[config.mk]
export PLATFORM = asap7
export DESIGN_NAME = apb_master_bridge
export DESIGN_NICKNAME = d
export VERILOG_FILES = /design/src/rtl/apb_master_bridge.sv
export SDC_FILE = /design/constraint.sdc
export NUM_CORES = 1
export LEC_CHECK = 0
export ABC_CLOCK_PERIOD_IN_PS = 265
export BUFFER_PORTS_ARGS = -buffer_cell BUFx2_ASAP7_75t_R
export CAP_MARGIN = 0
export CORE_UTILIZATION = 40
export CORNER = TC
export DETAILED_ROUTE_END_ITERATION = 8
export GPL_ROUTABILITY_DRIVEN = 0
export PLACE_DENSITY = 0.79
export SYNTH_ARGS = -nofsm -noshare
export SYNTH_HDL_FRONTEND = slang
export SYNTH_SLANG_ARGS = --single-unit
[constraint.sdc]
# times in ps, capacitances in fF
create_clock -name i_clk -period 265 [get_ports i_clk]
set_input_delay 39.75 -clock i_clk [delete_from_list [all_inputs] [get_ports i_clk]]
set_output_delay 39.75 -clock i_clk [all_outputs]
set_load 1 [all_outputs]
[src/rtl/apb_master_bridge.sv]
// apb_master_bridge: single-outstanding APB requester. It turns a valid/ready command
//   stream into APB SETUP/ACCESS transfers and holds each completion in a response register.
// Latency: accept at edge N -> SETUP in cycle N+1, ACCESS from N+2, response valid
//   the cycle after PREADY is sampled. This is N+3 with zero wait states.
// Backpressure: o_cmd_ready only in IDLE, and only when the held response is empty
//   or is being consumed in the same cycle. A blocked response stalls the APB bus.
// Optional feature: define APB_MASTER_TIMEOUT_EN to abort ACCESS after TIMEOUT_CYCLES
//   consecutive PREADY=0 cycles. The abort returns an error response and pulses o_timeout.
// Ports:
//   i_clk, i_rst            : clock, synchronous active-high reset
//   i_cmd_* / o_cmd_ready   : command stream (write, addr, wdata)
//   o_rsp_* / i_rsp_ready   : held response (rdata, err)
//   o_P* / i_P*             : APB requester signals
//   o_timeout               : one-cycle pulse on timeout abort
module apb_master_bridge #(
  parameter int ADDR_WIDTH     = 7,
  parameter int DATA_WIDTH     = 32,
  parameter int TIMEOUT_CYCLES = 16
) (
  input  logic                  i_clk,
  input  logic                  i_rst,
  input  logic                  i_cmd_valid,
  output logic                  o_cmd_ready,
  input  logic                  i_cmd_write,
  input  logic [ADDR_WIDTH-1:0] i_cmd_addr,
  input  logic [DATA_WIDTH-1:0] i_cmd_wdata,
  output logic                  o_rsp_valid,
  input  logic                  i_rsp_ready,
  output logic [DATA_WIDTH-1:0] o_rsp_rdata,
  output logic                  o_rsp_err,
  output logic [ADDR_WIDTH-1:0] o_PADDR,
  output logic                  o_PWRITE,
  output logic                  o_PSEL,
  output logic                  o_PENABLE,
  output logic [DATA_WIDTH-1:0] o_PWDATA,
  input  logic                  i_PREADY,
  input  logic [DATA_WIDTH-1:0] i_PRDATA,
  input  logic                  i_PSLVERR,
  output logic                  o_timeout
);

  typedef enum logic [1:0] {
    ST_IDLE   = 2'd0,
    ST_SETUP  = 2'd1,
    ST_ACCESS = 2'd2
  } state_t;

  state_t                r_state;
  state_t                w_state_nxt;
  logic                  w_accept;
  logic                  w_done;
  logic                  w_abort;
  logic                  r_rsp_valid;
  logic [DATA_WIDTH-1:0] r_rsp_rdata;
  logic                  r_rsp_err;
  logic [ADDR_WIDTH-1:0] r_paddr;
  logic                  r_pwrite;
  logic [DATA_WIDTH-1:0] r_pwdata;

  assign w_accept = i_cmd_valid && o_cmd_ready;
  assign w_done   = (r_state == ST_ACCESS) && i_PREADY;

  // State register
  always_ff @(posedge i_clk) begin
    if (i_rst) begin
      r_state <= ST_IDLE;
    end else begin
      r_state <= w_state_nxt;
    end
  end

  // Next-state logic
  always_comb begin
    w_state_nxt = r_state;
    case (r_state)
      ST_IDLE:   if (w_accept) w_state_nxt = ST_SETUP;
      ST_SETUP:  w_state_nxt = ST_ACCESS;
      // A PREADY completion and a timeout abort both end the transfer.
      ST_ACCESS: if (i_PREADY || w_abort) w_state_nxt = ST_IDLE;
      default:   w_state_nxt = ST_IDLE;
    endcase
  end

  // Output decode
  always_comb begin
    o_cmd_ready = 1'b0;
    o_PSEL      = 1'b0;
    o_PENABLE   = 1'b0;
    case (r_state)
      // A response consumed this cycle frees the register for the next command.
      ST_IDLE:   o_cmd_ready = !r_rsp_valid || i_rsp_ready;
      ST_SETUP:  o_PSEL = 1'b1;
      ST_ACCESS: begin
        o_PSEL    = 1'b1;
        o_PENABLE = 1'b1;
      end
      default: begin
        o_cmd_ready = 1'b0;
      end
    endcase
  end

  // Address, direction and write data change only on accept. They then hold through
  // the transfer and while idle.
  always_ff @(posedge i_clk) begin
    if (i_rst) begin
      r_paddr  <= '0;
      r_pwrite <= 1'b0;
      r_pwdata <= '0;
    end else if (w_accept) begin
      r_paddr  <= i_cmd_addr;
      r_pwrite <= i_cmd_write;
      r_pwdata <= i_cmd_wdata;
    end
  end

  // Response register. A reload from a completion takes priority over a consume.
  // In practice the two never coincide, because completion happens only in ACCESS.
  always_ff @(posedge i_clk) begin
    if (i_rst) begin
      r_rsp_valid <= 1'b0;
      r_rsp_rdata <= '0;
      r_rsp_err   <= 1'b0;
    end else if (w_done || w_abort) begin
      r_rsp_valid <= 1'b1;
      r_rsp_err   <= w_done ? i_PSLVERR : 1'b1;
      r_rsp_rdata <= (w_done && !r_pwrite) ? i_PRDATA : '0;
    end else if (r_rsp_valid && i_rsp_ready) begin
      r_rsp_valid <= 1'b0;
    end
  end

`ifdef APB_MASTER_TIMEOUT_EN
  localparam int CNT_W = $clog2(TIMEOUT_CYCLES + 1);

  logic [CNT_W-1:0] r_to_cnt;
  logic             r_timeout;

  // Abort on the TIMEOUT_CYCLES-th consecutive not-ready ACCESS cycle.
  // A PREADY=1 in that cycle is a normal completion instead.
  assign w_abort = (r_state == ST_ACCESS) && !i_PREADY &&
                   (r_to_cnt == CNT_W'(TIMEOUT_CYCLES - 1));

  always_ff @(posedge i_clk) begin
    if (i_rst) begin
      r_to_cnt  <= '0;
      r_timeout <= 1'b0;
    end else begin
      r_timeout <= w_abort;
      if (w_accept) begin
        r_to_cnt <= '0;
      end else if ((r_state == ST_ACCESS) && !i_PREADY) begin
        r_to_cnt <= r_to_cnt + CNT_W'(1);
      end
    end
  end

  assign o_timeout = r_timeout;
`else
  logic w_unused_timeout_cfg;
  assign w_unused_timeout_cfg = (TIMEOUT_CYCLES > 0);
  assign w_abort   = 1'b0;
  assign o_timeout = 1'b0;
`endif

  assign o_rsp_valid = r_rsp_valid;
  assign o_rsp_rdata = r_rsp_rdata;
  assign o_rsp_err   = r_rsp_err;
  assign o_PADDR     = r_paddr;
  assign o_PWRITE    = r_pwrite;
  assign o_PWDATA    = r_pwdata;

endmodule

==> report_table.html, run 1 <==
<table>
<tr><th>Metric</th><th>Value</th></tr>
<tr><th colspan="2">Run status</th></tr>
<tr><td>Result of the run</td><td>finished, violations left</td></tr>
<tr><td>Violations in the final reports</td><td>setup timing</td></tr>
<tr><th colspan="2">Place</th></tr>
<tr><td>HPWL Detailed</td><td>roughly 940 um</td></tr>
<tr><td>PortBufs</td><td>154</td></tr>
<tr><th colspan="2">Clocking</th></tr>
<tr><td>Sink count of the clock tree</td><td>76</td></tr>
<tr><td>CTS tree</td><td>built</td></tr>
<tr><td>TritonCTS buffer count</td><td>9</td></tr>
<tr><td>Hold buffer count at cts</td><td>0</td></tr>
<tr><td>Buffer cell driving the clock tree root</td><td>BUFx4_ASAP7_75t_R</td></tr>
<tr><td>Maximum level of the CTS H-tree</td><td>3</td></tr>
<tr><td>Number of buffers on the longest clock path</td><td>2</td></tr>
<tr><td>Skew-Pair Late Insertion Delay</td><td>63 ps</td></tr>
<tr><td>Clock transition at the registers of the reported paths</td><td>between 20 and 25 ps</td></tr>
<tr><th colspan="2">STA</th></tr>
<tr><td>Count of endpoints failing setup in the final report</td><td>1</td></tr>
<tr><td>Least setup slack across all paths after layout</td><td>-1.11 ps</td></tr>
<tr><td>Time the final worst path needs with I/O delays and setup</td><td>266 ps</td></tr>
<tr><td>Max-slew violation count</td><td>0</td></tr>
<tr><td>Setup repair after global routing missed its margin</td><td>true</td></tr>
<tr><td>Final period utilization</td><td>100%</td></tr>
<tr><td>Slew margin rel.</td><td>70.4%</td></tr>
<tr><td>Setup Total Neg Slack</td><td>-1.11 ps</td></tr>
<tr><td>Slew of the pin with the lowest slew margin</td><td>between 90 and 100 ps</td></tr>
<tr><td>Hold Fails Final Rpt</td><td>0</td></tr>
<tr><td>Fmax</td><td>3.76 GHz</td></tr>
<tr><td>Clock skew</td><td>around 4.2 ps</td></tr>
<tr><th colspan="2">Critical path</th></tr>
<tr><td>CP endpoint kind</td><td>output port</td></tr>
<tr><td>Max stage delay on crit path</td><td>between 60 and 70 ps</td></tr>
<tr><td>Slowest cell on the critical path</td><td>DFFHQNx1_ASAP7_75t_R</td></tr>
<tr><td>Critical path depth</td><td>4</td></tr>
<tr><td>Worst Path Max Fanout</td><td>4</td></tr>
<tr><td>Category of the worst setup path launch point</td><td>flop</td></tr>
<tr><td>Gate family responsible for the most delay along the worst path</td><td>flip-flops</td></tr>
<tr><td>Worst reg-to-reg path cell count</td><td>5</td></tr>
<tr><td>Critical path class</td><td>reg -&gt; out</td></tr>
<tr><td>Worst path required time</td><td>approximately 230 ps</td></tr>
<tr><td>Reg-to-Reg Start</td><td>r_state[1]</td></tr>
<tr><td>Reg-to-reg slack, setup</td><td>between 8 and 9 ps</td></tr>
<tr><td>Crit path DAT</td><td>approximately 230 ps</td></tr>
<tr><td>RR Endpoint</td><td>o_PWDATA[29]</td></tr>
<tr><td>Worst path bufs/invs</td><td>2</td></tr>
<tr><td>Critical path cell sequence</td><td>BUFx10 &gt; AND2x4 &gt; OR2x2 &gt; BUFx3</td></tr>
<tr><th colspan="2">Cells and area</th></tr>
<tr><td>Area of combinational cells with multiple inputs</td><td>approximately 24 um2</td></tr>
<tr><td>Antenna diode count</td><td>0</td></tr>
<tr><td>Filler Cell Count</td><td>662</td></tr>
<tr><td>Area growth syn-to-layout</td><td>27.7%</td></tr>
<tr><td>Post-layout utilization of the core</td><td>a little over half</td></tr>
<tr><td>Area taken by flip-flops and latches</td><td>22.2 um2</td></tr>
<tr><td>Fraction of final layout cells with drive strength greater than 1</td><td>between 50% and 60%</td></tr>
<tr><td>Count of nets after finishing</td><td>between 600 and 700</td></tr>
<tr><th colspan="2">Die</th></tr>
<tr><td>Overall die area</td><td>183 um2</td></tr>
<tr><td>Rows</td><td>42</td></tr>
<tr><td>Die Span Y</td><td>between 10 and 15 um</td></tr>
<tr><td>Horizontal die dimension</td><td>between 10 and 15 um</td></tr>
<tr><td>Top-level port count</td><td>between 150 and 200</td></tr>
<tr><td>Effective utilization at floorplan</td><td>about two fifths</td></tr>
<tr><td>Placeable core region</td><td>130 um2</td></tr>
<tr><th colspan="2">Routing</th></tr>
<tr><td>Number of remaining DRC errors</td><td>0</td></tr>
<tr><td>Routed wire length per instance</td><td>2.09 um</td></tr>
<tr><td>Number of nets still failing antenna checks after routing</td><td>0</td></tr>
<tr><td>Final Routed Wirelength</td><td>~1.3 mm</td></tr>
<tr><td>Vias per inst</td><td>6.92</td></tr>
<tr><td>Iter 0 DRT Violations</td><td>around 110</td></tr>
<tr><td>Initial DRT Pass Iterations</td><td>4</td></tr>
<tr><td>Overall via count from detail_route</td><td>~4.4k</td></tr>
<tr><th colspan="2">Synth</th></tr>
<tr><td>Area fraction in compound gates after synthesis</td><td>a little over a third</td></tr>
<tr><td>Share of Yosys cell area claimed by the top area cell type</td><td>41.7%</td></tr>
<tr><td>Simple logic cell fraction of the synthesized area</td><td>under 10%</td></tr>
<tr><td>Gate count after technology mapping</td><td>slightly below 400</td></tr>
<tr><td>Summed instance area of the synthesized netlist</td><td>between 50 and 60 um2</td></tr>
<tr><td>Register area share after synthesis</td><td>between 40% and 50%</td></tr>
<tr><td>Xor/xnor cell area share of the yosys netlist</td><td>0%</td></tr>
<tr><td>Number of warning messages in the yosys log</td><td>1</td></tr>
<tr><td>Synth area leaders</td><td>DFFHQNx1_ASAP7_75t_R 42%, OA31x2_ASAP7_75t_R 13%, OA211x2_ASAP7_75t_R 9.0%</td></tr>
<tr><td>Post-Syn Area per Cell</td><td>roughly 0.14 um2</td></tr>
<tr><td>Share of synthesized cell area in full adder, half adder and majority cells</td><td>0%</td></tr>
<tr><td>Largest family of logic cells by synthesized area</td><td>compound AO/OA/AOI/OAI gates</td></tr>
<tr><td>Number of different library cells in the post-synthesis netlist</td><td>20</td></tr>
<tr><td>Cell type with the highest aggregate area in the netlist</td><td>DFFHQNx1_ASAP7_75t_R</td></tr>
<tr><td>Synth Register Bits</td><td>between 70 and 80</td></tr>
<tr><td>Total nets after synthesis</td><td>between 400 and 500</td></tr>
<tr><th colspan="2">Power</th></tr>
<tr><td>Leakage power figure</td><td>63.1 nW</td></tr>
<tr><td>Cell area power density</td><td>~11000 nW/um2</td></tr>
<tr><td>Final Total Pwr</td><td>approximately 750 uW</td></tr>
<tr><td>Worst supply voltage drop on vdd</td><td>2.62 mV</td></tr>
<tr><th colspan="2">Job</th></tr>
<tr><td>Number of violations of the max-capacitance limit</td><td>0</td></tr>
<tr><th colspan="2">Global route</th></tr>
<tr><td>Vias in the first global route</td><td>4219</td></tr>
<tr><td>Overall fraction of global-route tracks in use</td><td>about 8.8%</td></tr>
<tr><td>First-pass GRT wire length</td><td>~2 mm</td></tr>
<tr><td>Maximum number of pins on one net before global-route repair</td><td>41</td></tr>
<tr><td>Overflow after GRT</td><td>0</td></tr>
<tr><th colspan="2">Hold path</th></tr>
<tr><td>Type of the most critical hold path</td><td>in -&gt; reg</td></tr>
<tr><td>Worst-case hold path end point</td><td>o_PWDATA[19]</td></tr>
<tr><td>Hold-critical path depth</td><td>3</td></tr>
<tr><td>Worst hold path startpoint</td><td>i_rst</td></tr>
</table>
[worst reg2reg max path, stage by stage (launching register included)]
cell	delay, ps
DFFHQNx1_ASAP7_75t_R	70
OA211x2_ASAP7_75t_R	53
BUFx3_ASAP7_75t_R	24
BUFx4f_ASAP7_75t_R	32
AO21x1_ASAP7_75t_R	36
OA211x2_ASAP7_75t_R	35
[cell usage after synthesis]
library cell	n
BUFx3_ASAP7_75t_R	4
AND2x2_ASAP7_75t_R	2
AO21x1_ASAP7_75t_R	40
NAND2x2_ASAP7_75t_R	1
OA211x2_ASAP7_75t_R	41
TIELOx1_ASAP7_75t_R	1
BUFx2_ASAP7_75t_R	34
BUFx4f_ASAP7_75t_R	1
NOR2x1_ASAP7_75t_R	2
DFFHQNx1_ASAP7_75t_R	76
OA31x2_ASAP7_75t_R	32
BUFx6f_ASAP7_75t_R	5
OR4x1_ASAP7_75t_R	1
OR2x2_ASAP7_75t_R	1
AND5x1_ASAP7_75t_R	32
AND3x1_ASAP7_75t_R	3
BUFx12f_ASAP7_75t_R	1
OA21x2_ASAP7_75t_R	34
AND4x1_ASAP7_75t_R	1
INVx1_ASAP7_75t_R	78
[area by class of cell]
class / instances / area share (%)
tap: 84 / 3.61
clock inverter: 1 / 0.108
clock buffer: 14 / 2.09
tie: 1 / 0.0645
multi-input combinational: 190 / 34.9
sequential: 76 / 32.7
inverter: 78 / 5.16
timing repair buffer: 185 / 21.4
[sequential cells by signal (all words and copies together), names as in the netlist]
register,flops
o_PADDR,7
r_state,2
o_rsp_valid,1
o_rsp_err,1
o_PWRITE,1
o_PWDATA,32
o_rsp_rdata,32
[per-layer routing]
layer / up-vias / track usage, % / routed length (um)
M6: 0 / 0 / 0
M1: 1672 / - / -
M5: 2 / 3.37 / 67
M4: 85 / 4.08 / 183
M3: 351 / 16.3 / 589
M7: - / 0 / 0
M2: 2243 / 19.4 / 475
[logic make-up (layout without fill, tap and decap cells)]
logic type             after synthesis  after routing
other                                1              1
buffers and inverters              123            278
AND/OR/NAND/NOR                     43             43
AO/OA/AOI/OAI                      147            147
flip-flops                          76             76
[what timing repair did]
item / in CTS / in global routing
gates cloned: 3 / 0
endpoints found under the setup margin: 3 / 9
pin swaps: 2 / 2
gates resized for setup: 13 / 4
setup buffers: 8 / 1
[per-stage QoR]
step | instances | cell area, um2 | hold slack [ps] | setup WS (ps)
after floorplan | 390 | 53.1 | 53.0 | 37.9
after global placement | 603 | 64.8 | 72.6 | 39.6
after detailed placement | 603 | 64.8 | 73.9 | 33.9
after CTS | 629 | 67.7 | 2.71 | -2.86
after global routing | 629 | 67.8 | 1.03 | -7.75
final | 629 | 67.8 | 4.83 | -1.11
[power by group]
part	internal, mW	switching (mW)
registers	0.365	0.00634
clock network	0.0905	0.115
logic	0.0883	0.0820
total	0.544	0.203
[worst max-delay path by stage]
stage,startpoint,endpoint,slack (ps)
after floorplan,r_state[0],o_PSEL,38
after global placement,r_state[1],o_PWDATA[25],40
after detailed placement,r_state[0],o_rsp_rdata[24],34
after CTS,r_state[1],o_PSEL,-3
after global routing,r_state[1],o_PSEL,-8
final,r_state[1],o_PSEL,-1
[cell usage in the layout (no fill, tap or decap), types with 2 or more instances in the layout]
| cell | count |
|---|---|
| AND2x4_ASAP7_75t_R | 2 |
| AND3x1_ASAP7_75t_R | 3 |
| AND5x1_ASAP7_75t_R | 32 |
| AO21x1_ASAP7_75t_R | 40 |
| BUFx10_ASAP7_75t_R | 3 |
| BUFx2_ASAP7_75t_R | 155 |
| BUFx3_ASAP7_75t_R | 24 |
| BUFx4_ASAP7_75t_R | 11 |
| BUFx4f_ASAP7_75t_R | 4 |
| BUFx6f_ASAP7_75t_R | 2 |
| DFFHQNx1_ASAP7_75t_R | 76 |
| INVx1_ASAP7_75t_R | 74 |
| INVx2_ASAP7_75t_R | 3 |
| NOR2x1_ASAP7_75t_R | 2 |
| OA211x2_ASAP7_75t_R | 41 |
| OA21x2_ASAP7_75t_R | 34 |
| OA31x2_ASAP7_75t_R | 32 |
Note: power is estimated with default switching activity, not from simulation.
==> inputs of run 2 (changes only) <==
CORE_ASPECT_RATIO = 1.4   (was not set)
==> report_table.html, run 2 (synthesized netlist as in run 1, its figures left out) <==
<table>
<tr><th>Metric</th><th>Value</th></tr>
<tr><th colspan="2">Run status</th></tr>
<tr><td>Result of the run</td><td>finished, violations left</td></tr>
<tr><td>Violations in the final reports</td><td>setup timing</td></tr>
<tr><th colspan="2">STA</th></tr>
<tr><td>Setup repair after global routing missed its margin</td><td>true</td></tr>
<tr><td>Worst hold-check slack</td><td>between 5 and 6 ps</td></tr>
<tr><td>Least setup slack across all paths after layout</td><td>-0.214 ps</td></tr>
<tr><td>Final period utilization</td><td>100%</td></tr>
<tr><td>Max-slew violation count</td><td>0</td></tr>
<tr><td>Fmax</td><td>~3.8 GHz</td></tr>
<tr><td>Setup Total Neg Slack</td><td>-0.214 ps</td></tr>
<tr><td>Clock skew</td><td>between 3 and 4 ps</td></tr>
<tr><td>Hold Fails Final Rpt</td><td>0</td></tr>
<tr><td>Count of endpoints failing setup in the final report</td><td>1</td></tr>
<tr><td>Time the final worst path needs with I/O delays and setup</td><td>approximately 270 ps</td></tr>
<tr><td>Slew margin rel.</td><td>67.6%</td></tr>
<tr><td>Slew of the pin with the lowest slew margin</td><td>104 ps</td></tr>
<tr><th colspan="2">Cells and area</th></tr>
<tr><td>Area growth syn-to-layout</td><td>30.5%</td></tr>
<tr><td>Count of nets after finishing</td><td>620</td></tr>
<tr><td>Number of non-filler instances in the completed layout</td><td>about 650</td></tr>
<tr><td>Fraction of final layout cells with drive strength greater than 1</td><td>just under 60%</td></tr>
<tr><td>Highest-count cells in the layout ignoring fill and taps</td><td>154 x BUFx2_ASAP7_75t_R, 76 x DFFHQNx1_ASAP7_75t_R, 74 x INVx1_ASAP7_75t_R</td></tr>
<tr><td>Most common library cell in the layout ignoring fill and taps</td><td>BUFx2_ASAP7_75t_R</td></tr>
<tr><td>Antenna diode count</td><td>0</td></tr>
<tr><th colspan="2">Clocking</th></tr>
<tr><td>Sink count of the clock tree</td><td>76</td></tr>
<tr><td>CTS tree</td><td>built</td></tr>
<tr><td>Number of buffers on the longest clock path</td><td>2</td></tr>
<tr><td>Clock transition at the registers of the reported paths</td><td>~25 ps</td></tr>
<tr><td>Maximum level of the CTS H-tree</td><td>3</td></tr>
<tr><td>Skew-Pair Late Insertion Delay</td><td>62 ps</td></tr>
<tr><td>Buffer cell driving the clock tree root</td><td>BUFx4_ASAP7_75t_R</td></tr>
<tr><td>TritonCTS buffer count</td><td>9</td></tr>
<tr><th colspan="2">Routing</th></tr>
<tr><td>Routed wire length per instance</td><td>~2 um</td></tr>
<tr><td>Overall via count from detail_route</td><td>4313</td></tr>
<tr><td>Vias per inst</td><td>between 6 and 7</td></tr>
<tr><td>Iter 0 DRT Violations</td><td>67</td></tr>
<tr><td>Number of nets still failing antenna checks after routing</td><td>0</td></tr>
<tr><td>Final Routed Wirelength</td><td>approximately 1.3 mm</td></tr>
<tr><td>Number of remaining DRC errors</td><td>0</td></tr>
<tr><td>Initial DRT Pass Iterations</td><td>4</td></tr>
<tr><th colspan="2">Global route</th></tr>
<tr><td>First-pass GRT wire length</td><td>2.05 mm</td></tr>
<tr><td>Overall fraction of global-route tracks in use</td><td>between 8 and 9%</td></tr>
<tr><td>Overflow after GRT</td><td>0</td></tr>
<tr><td>Maximum number of pins on one net before global-route repair</td><td>42</td></tr>
<tr><td>Vias in the first global route</td><td>4229</td></tr>
<tr><th colspan="2">Place</th></tr>
<tr><td>Placed cells</td><td>616</td></tr>
<tr><td>PortBufs</td><td>about 150</td></tr>
<tr><td>Worst-case setup slack after placement</td><td>approximately 32 ps</td></tr>
<tr><td>HPWL Detailed</td><td>roughly 920 um</td></tr>
<tr><th colspan="2">Critical path</th></tr>
<tr><td>Reg-to-reg slack, setup</td><td>10 ps</td></tr>
<tr><td>Worst path required time</td><td>between 200 and 250 ps</td></tr>
<tr><td>CP endpoint kind</td><td>output port</td></tr>
<tr><td>Reg-to-Reg Start</td><td>r_state[0]</td></tr>
<tr><td>RR Endpoint</td><td>o_PWDATA[13]</td></tr>
<tr><td>Crit path DAT</td><td>between 200 and 250 ps</td></tr>
<tr><td>Category of the worst setup path launch point</td><td>flop</td></tr>
<tr><td>Worst reg-to-reg path cell count</td><td>5</td></tr>
<tr><td>Worst Path Max Fanout</td><td>4</td></tr>
<tr><td>Critical path class</td><td>reg -&gt; out</td></tr>
<tr><th colspan="2">Power</th></tr>
<tr><td>Worst supply voltage drop on vdd</td><td>5.85 mV</td></tr>
<tr><td>Leakage power figure</td><td>roughly 65 nW</td></tr>
<tr><td>Cell area power density</td><td>between 10000 and 15000 nW/um2</td></tr>
<tr><th colspan="2">Die</th></tr>
<tr><td>Die Span Y</td><td>15.6 um</td></tr>
<tr><td>Placeable core region</td><td>between 100 and 150 um2</td></tr>
<tr><td>Rows</td><td>50</td></tr>
<tr><td>Horizontal die dimension</td><td>11.7 um</td></tr>
<tr><td>Top-level port count</td><td>between 150 and 200</td></tr>
<tr><td>Overall die area</td><td>approximately 180 um2</td></tr>
<tr><td>Effective utilization at floorplan</td><td>40.7%</td></tr>
<tr><th colspan="2">Hold path</th></tr>
<tr><td>Type of the most critical hold path</td><td>in -&gt; reg</td></tr>
<tr><td>Worst-case hold path end point</td><td>o_PWDATA[19]</td></tr>
<tr><td>Worst hold path startpoint</td><td>i_rst</td></tr>
<tr><td>Hold-critical path depth</td><td>3</td></tr>
<tr><th colspan="2">Job</th></tr>
<tr><td>Number of violations of the max-capacitance limit</td><td>0</td></tr>
</table>
## run 2: cell count changes in the layout (fill, tap and decap cells not counted), sizes merged
cell,before,now
INV,79,81
## run 2: where the power goes
group          total, mW  internal, mW  leakage, nW  switching, mW
sequential         0.371         0.365         17.0        0.00631
combinational      0.174        0.0905         44.9         0.0831
clock              0.284         0.161         3.16          0.124
total              0.829         0.616         65.0          0.213
## run 2: final cells by class
| cell class | instances | area (um2) |
|---|---|---|
| multi-input combinational | 190 | 23.6 |
| timing repair buffer | 186 | 14.7 |
| tie | 1 | 0.0437 |
| inverter | 78 | 3.50 |
| fill | 665 | 61.2 |
| sequential | 76 | 22.2 |
| clock inverter | 3 | 0.248 |
| clock buffer | 13 | 2.07 |
| tap | 100 | 2.92 |
## run 2: worst max-delay path by stage
stage | startpoint | endpoint | slack, ps | depth (start not counted)
final | r_state[0] | o_cmd_ready | -0.2 | 3
after global routing | r_state[0] | o_cmd_ready | -10 | 3
after CTS | r_state[0] | o_cmd_ready | -4 | 3
after detailed placement | r_state[1] | o_PWDATA[7] | 32 | 4
after floorplan | r_state[0] | o_PSEL | 38 | 5
after global placement | r_state[1] | o_PWDATA[7] | 37 | 4
## run 2: metal layers
layer	global-route usage, %	vias up	wire [um]
M1	-	1675	-
M5	3.46	0	78
M3	17.4	313	630
M4	3.90	94	155
M2	17.5	2231	446
M6	0	0	0
M7	0	-	0
## run 2: metrics by stage
stage	total power, mW	utilization (%)	area, um2
after floorplan	0.500	-	53.1
after global placement	0.543	49.9	65.1
after detailed placement	0.546	49.9	65.1
after CTS	0.832	52.8	68.9
after global routing	0.852	53.1	69.3
final	0.829	53.1	69.3
## run 2: timing repair
action	in CTS	in global routing
endpoints found under the setup margin	3	26
hold buffers	0	0
resized for setup	14	2
setup buffers	9	2
gates cloned	4	0
pin swaps	1	4
## run 2: critical path: stages (launching register included)
cell                  delay (ps)
DFFHQNx1_ASAP7_75t_R          69
OA211x2_ASAP7_75t_R           56
BUFx12f_ASAP7_75t_R           22
BUFx6f_ASAP7_75t_R            15
==> inputs of run 3 (changes only) <==
ABC_AREA = 1   (was not set)
ABC_CLOCK_PERIOD_IN_PS = 220   (was 265)
PLACE_DENSITY = 0.81   (was 0.79)
clock period = 220 ps   (was 265 ps; I/O delays follow)
==> report_table.html, run 3 <==
<table>
<tr><th>Metric</th><th>Value</th></tr>
<tr><th colspan="2">Run status</th></tr>
<tr><td>Result of the run</td><td>finished, violations left</td></tr>
<tr><td>Violations in the final reports</td><td>setup timing</td></tr>
<tr><th colspan="2">Critical path</th></tr>
<tr><td>Critical path class</td><td>reg -&gt; out</td></tr>
<tr><td>RR Endpoint</td><td>o_PADDR[0]</td></tr>
<tr><td>Critical path cell sequence</td><td>BUFx3 &gt; NAND2x2 &gt; NOR2x2 &gt; BUFx24 &gt; BUFx6f</td></tr>
<tr><td>Reg-to-Reg Start</td><td>r_state[1]</td></tr>
<tr><td>Worst path required time</td><td>~190 ps</td></tr>
<tr><td>Category of the worst setup path launch point</td><td>flop</td></tr>
<tr><td>Worst path bufs/invs</td><td>3</td></tr>
<tr><td>Gate family responsible for the most delay along the worst path</td><td>buffers and inverters</td></tr>
<tr><td>Crit path DAT</td><td>about 220 ps</td></tr>
<tr><td>Reg-to-reg slack, setup</td><td>-16 ps</td></tr>
<tr><td>Worst reg-to-reg path cell count</td><td>7</td></tr>
<tr><td>CP endpoint kind</td><td>output port</td></tr>
<tr><td>Worst Path Max Fanout</td><td>2</td></tr>
<tr><td>Slowest cell on the critical path</td><td>DFFHQNx1_ASAP7_75t_R</td></tr>
<tr><td>Max stage delay on crit path</td><td>approximately 56 ps</td></tr>
<tr><th colspan="2">Job</th></tr>
<tr><td>Number of violations of the max-capacitance limit</td><td>0</td></tr>
<tr><th colspan="2">STA</th></tr>
<tr><td>Final period utilization</td><td>115%</td></tr>
<tr><td>Slew margin rel.</td><td>60.7%</td></tr>
<tr><td>Fmax</td><td>3.95 GHz</td></tr>
<tr><td>Max-slew violation count</td><td>0</td></tr>
<tr><td>Worst hold-check slack</td><td>about 2.6 ps</td></tr>
<tr><td>Setup repair after global routing missed its margin</td><td>true</td></tr>
<tr><td>Least setup slack across all paths after layout</td><td>-33.3 ps</td></tr>
<tr><td>Time the final worst path needs with I/O delays and setup</td><td>253 ps</td></tr>
<tr><td>Slew of the pin with the lowest slew margin</td><td>roughly 130 ps</td></tr>
<tr><td>Count of endpoints failing setup in the final report</td><td>70</td></tr>
<tr><td>Hold Fails Final Rpt</td><td>0</td></tr>
<tr><td>Clock skew</td><td>3.70 ps</td></tr>
<tr><th colspan="2">Global route</th></tr>
<tr><td>Overflow after GRT</td><td>0</td></tr>
<tr><td>Layer with the highest usage after global routing</td><td>M3</td></tr>
<tr><td>First-pass GRT wire length</td><td>approximately 2.2 mm</td></tr>
<tr><td>Global routing usage on M2</td><td>about 16%</td></tr>
<tr><td>Maximum number of pins on one net before global-route repair</td><td>27</td></tr>
<tr><td>M4 capacity usage during global routing</td><td>between 3 and 4%</td></tr>
<tr><td>M3 Usage GRT</td><td>approximately 17%</td></tr>
<tr><td>Overall fraction of global-route tracks in use</td><td>between 8 and 9%</td></tr>
<tr><td>Vias in the first global route</td><td>between 4k and 5k</td></tr>
<tr><th colspan="2">Cells and area</th></tr>
<tr><td>Area growth syn-to-layout</td><td>42.1%</td></tr>
<tr><td>Highest-count cells in the layout ignoring fill and taps</td><td>223 x BUFx2_ASAP7_75t_R, 75 x DFFHQNx1_ASAP7_75t_R, 73 x AOI21x1_ASAP7_75t_R</td></tr>
<tr><td>Area of combinational cells with multiple inputs</td><td>roughly 31 um2</td></tr>
<tr><td>Most common library cell in the layout ignoring fill and taps</td><td>BUFx2_ASAP7_75t_R</td></tr>
<tr><td>Count of nets after finishing</td><td>~740</td></tr>
<tr><td>Antenna diode count</td><td>0</td></tr>
<tr><td>Post-layout utilization of the core</td><td>between 50% and 60%</td></tr>
<tr><td>Fraction of final layout cells with drive strength greater than 1</td><td>53.7%</td></tr>
<tr><td>Filler Cell Count</td><td>651</td></tr>
<tr><td>Area taken by flip-flops and latches</td><td>approximately 22 um2</td></tr>
<tr><td>Design area</td><td>between 80 and 90 um2</td></tr>
<tr><th colspan="2">Power</th></tr>
<tr><td>Final Total Pwr</td><td>~990 uW</td></tr>
<tr><td>Leakage power figure</td><td>83.8 nW</td></tr>
<tr><td>Cell area power density</td><td>approximately 12000 nW/um2</td></tr>
<tr><td>Worst supply voltage drop on vdd</td><td>approximately 4.7 mV</td></tr>
<tr><th colspan="2">Synth</th></tr>
<tr><td>Share of Yosys cell area claimed by the top area cell type</td><td>approximately 37%</td></tr>
<tr><td>Summed instance area of the synthesized netlist</td><td>~60 um2</td></tr>
<tr><td>Synth Register Bits</td><td>between 70 and 80</td></tr>
<tr><td>Number of different library cells in the post-synthesis netlist</td><td>22</td></tr>
<tr><td>Register area share after synthesis</td><td>36.7%</td></tr>
<tr><td>Post-Syn Area per Cell</td><td>between 0.1 and 0.15 um2</td></tr>
<tr><td>Top flip-flop cell by instance count after synthesis</td><td>DFFHQNx1_ASAP7_75t_R</td></tr>
<tr><td>Gate count after technology mapping</td><td>about 420</td></tr>
<tr><td>Synth area leaders</td><td>DFFHQNx1_ASAP7_75t_R 37%, NAND3x1_ASAP7_75t_R 19%, AOI21x1_ASAP7_75t_R 14%</td></tr>
<tr><td>Cell type with the highest aggregate area in the netlist</td><td>DFFHQNx1_ASAP7_75t_R</td></tr>
<tr><td>Most frequent cell after synthesis</td><td>DFFHQNx1_ASAP7_75t_R</td></tr>
<tr><td>Total nets after synthesis</td><td>500</td></tr>
<tr><td>Commonest cells post-synth</td><td>76 x DFFHQNx1_ASAP7_75t_R, 73 x AOI21x1_ASAP7_75t_R, 72 x NAND3x1_ASAP7_75t_R</td></tr>
<tr><td>Number of warning messages in the yosys log</td><td>1</td></tr>
<tr><td>Async SR Flop Fraction</td><td>0%</td></tr>
<tr><th colspan="2">Routing</th></tr>
<tr><td>Iter 0 DRT Violations</td><td>38</td></tr>
<tr><td>DR WL M4</td><td>about 140 um</td></tr>
<tr><td>Initial DRT Pass Iterations</td><td>3</td></tr>
<tr><td>WL M2</td><td>~460 um</td></tr>
<tr><td>Overall via count from detail_route</td><td>4574</td></tr>
<tr><td>Vias per inst</td><td>between 5 and 6</td></tr>
<tr><td>Number of nets still failing antenna checks after routing</td><td>0</td></tr>
<tr><td>Final Routed Wirelength</td><td>1.39 mm</td></tr>
<tr><td>Number of remaining DRC errors</td><td>0</td></tr>
<tr><td>Routed wire length per instance</td><td>roughly 1.8 um</td></tr>
<tr><td>WL M3</td><td>~700 um</td></tr>
<tr><th colspan="2">Clocking</th></tr>
<tr><td>Skew-Pair Late Insertion Delay</td><td>between 60 and 70 ps</td></tr>
<tr><td>Sink count of the clock tree</td><td>between 70 and 80</td></tr>
<tr><td>Clock transition at the registers of the reported paths</td><td>~26 ps</td></tr>
<tr><td>Maximum level of the CTS H-tree</td><td>3</td></tr>
<tr><td>Number of buffers on the longest clock path</td><td>2</td></tr>
<tr><td>TritonCTS buffer count</td><td>9</td></tr>
<tr><td>Buffer cell driving the clock tree root</td><td>BUFx4_ASAP7_75t_R</td></tr>
<tr><td>CTS tree</td><td>built</td></tr>
<tr><th colspan="2">Place</th></tr>
<tr><td>Worst-case setup slack after placement</td><td>about 10 ps</td></tr>
<tr><td>Post-place instance area</td><td>between 70 and 80 um2</td></tr>
<tr><td>PortBufs</td><td>~150</td></tr>
<tr><td>HPWL Detailed</td><td>991 um</td></tr>
<tr><th colspan="2">Die</th></tr>
<tr><td>Rows</td><td>53</td></tr>
<tr><td>Placeable core region</td><td>between 100 and 150 um2</td></tr>
<tr><td>Die Span Y</td><td>16.5 um</td></tr>
<tr><td>Top-level port count</td><td>approximately 160</td></tr>
<tr><td>Overall die area</td><td>205 um2</td></tr>
<tr><td>Horizontal die dimension</td><td>between 10 and 15 um</td></tr>
<tr><td>Effective utilization at floorplan</td><td>40.9%</td></tr>
<tr><th colspan="2">Hold path</th></tr>
<tr><td>Worst-case hold path end point</td><td>o_rsp_err</td></tr>
<tr><td>Type of the most critical hold path</td><td>in -&gt; reg</td></tr>
<tr><td>Worst hold path startpoint</td><td>i_rst</td></tr>
<tr><td>Hold-critical path depth</td><td>4</td></tr>
</table>
## run 3: cell types whose count changed after synthesis, moves of 33 or more
cell	before	now
OAI21x1_ASAP7_75t_R	0	41
AOI21x1_ASAP7_75t_R	0	73
NAND3x1_ASAP7_75t_R	0	72
OA21x2_ASAP7_75t_R	34	1
AO21x1_ASAP7_75t_R	40	1
OA211x2_ASAP7_75t_R	41	0
## run 3: cells by family after synthesis
logic type	count (synthesis)	synth area share (%)
simple gates	114	28.7
flops	76	36.7
compound gates	116	22.3
other cells	1	0.0724
buf+inv	115	12.2
## run 3: worst max-delay path by stage
stage             endpoint  cells after the start       start  slack (ps)
3_3_place_gp   o_cmd_ready                      4  r_state[0]          11
2_1_floorplan   o_PADDR[0]                      6  r_state[1]           1
4_1_cts        o_cmd_ready                      4  r_state[0]         -38
5_1_grt        o_cmd_ready                      5  r_state[1]         -45
3_5_place_dp   o_cmd_ready                      4  r_state[0]          10
6_report       o_cmd_ready                      5  r_state[1]         -33
## run 3: tightest hold or removal path, delay by kind of cell
kind / cells / cell delay [ps]
buffers and inverters: 2 / 31
AO/OA/AOI/OAI: 2 / 18
## run 3: timing repair
item | in CTS | in global routing
setup buffers | 7 | 8
hold buffers | 73 | 0
gates cloned | 1 | 6
setup endpoints to repair | 4 | 73
endpoints found under the hold margin | 73 | 0
gates resized for setup | 16 | 37
pin swaps | 3 | 23
## run 3: cell type report
class / instances / share of cell area, %
Multi-Input combinational cell: 230 / 36.3
Timing Repair Buffer: 268 / 27.3
Sequential cell: 76 / 25.8
Inverter: 79 / 4.72
Tap cell: 106 / 3.60
Clock buffer: 10 / 1.58
Clock inverter: 6 / 0.628
Tie cell: 1 / 0.0509
## run 3: power breakdown
part	leakage [nW]	switching [mW]	internal [mW]
Clock	2.43	0.161	0.133
Combinational	64.5	0.140	0.122
Sequential	16.9	0.00663	0.432
Total	83.8	0.307	0.687
## run 3: layer usage
layer,share of wire (%),up-vias
M1,-,1826
M2,33,2390
M3,51,268
M4,10,88
M5,5.6,2
M6,0,0
M7,0,-
## run 3: per-stage QoR
stage          TNS (ps)  std cells
6_report           -716        776
5_1_grt           -1320        776
4_1_cts            -512        765
3_5_place_dp          0        669
3_3_place_gp          0        669
2_1_floorplan         0        422
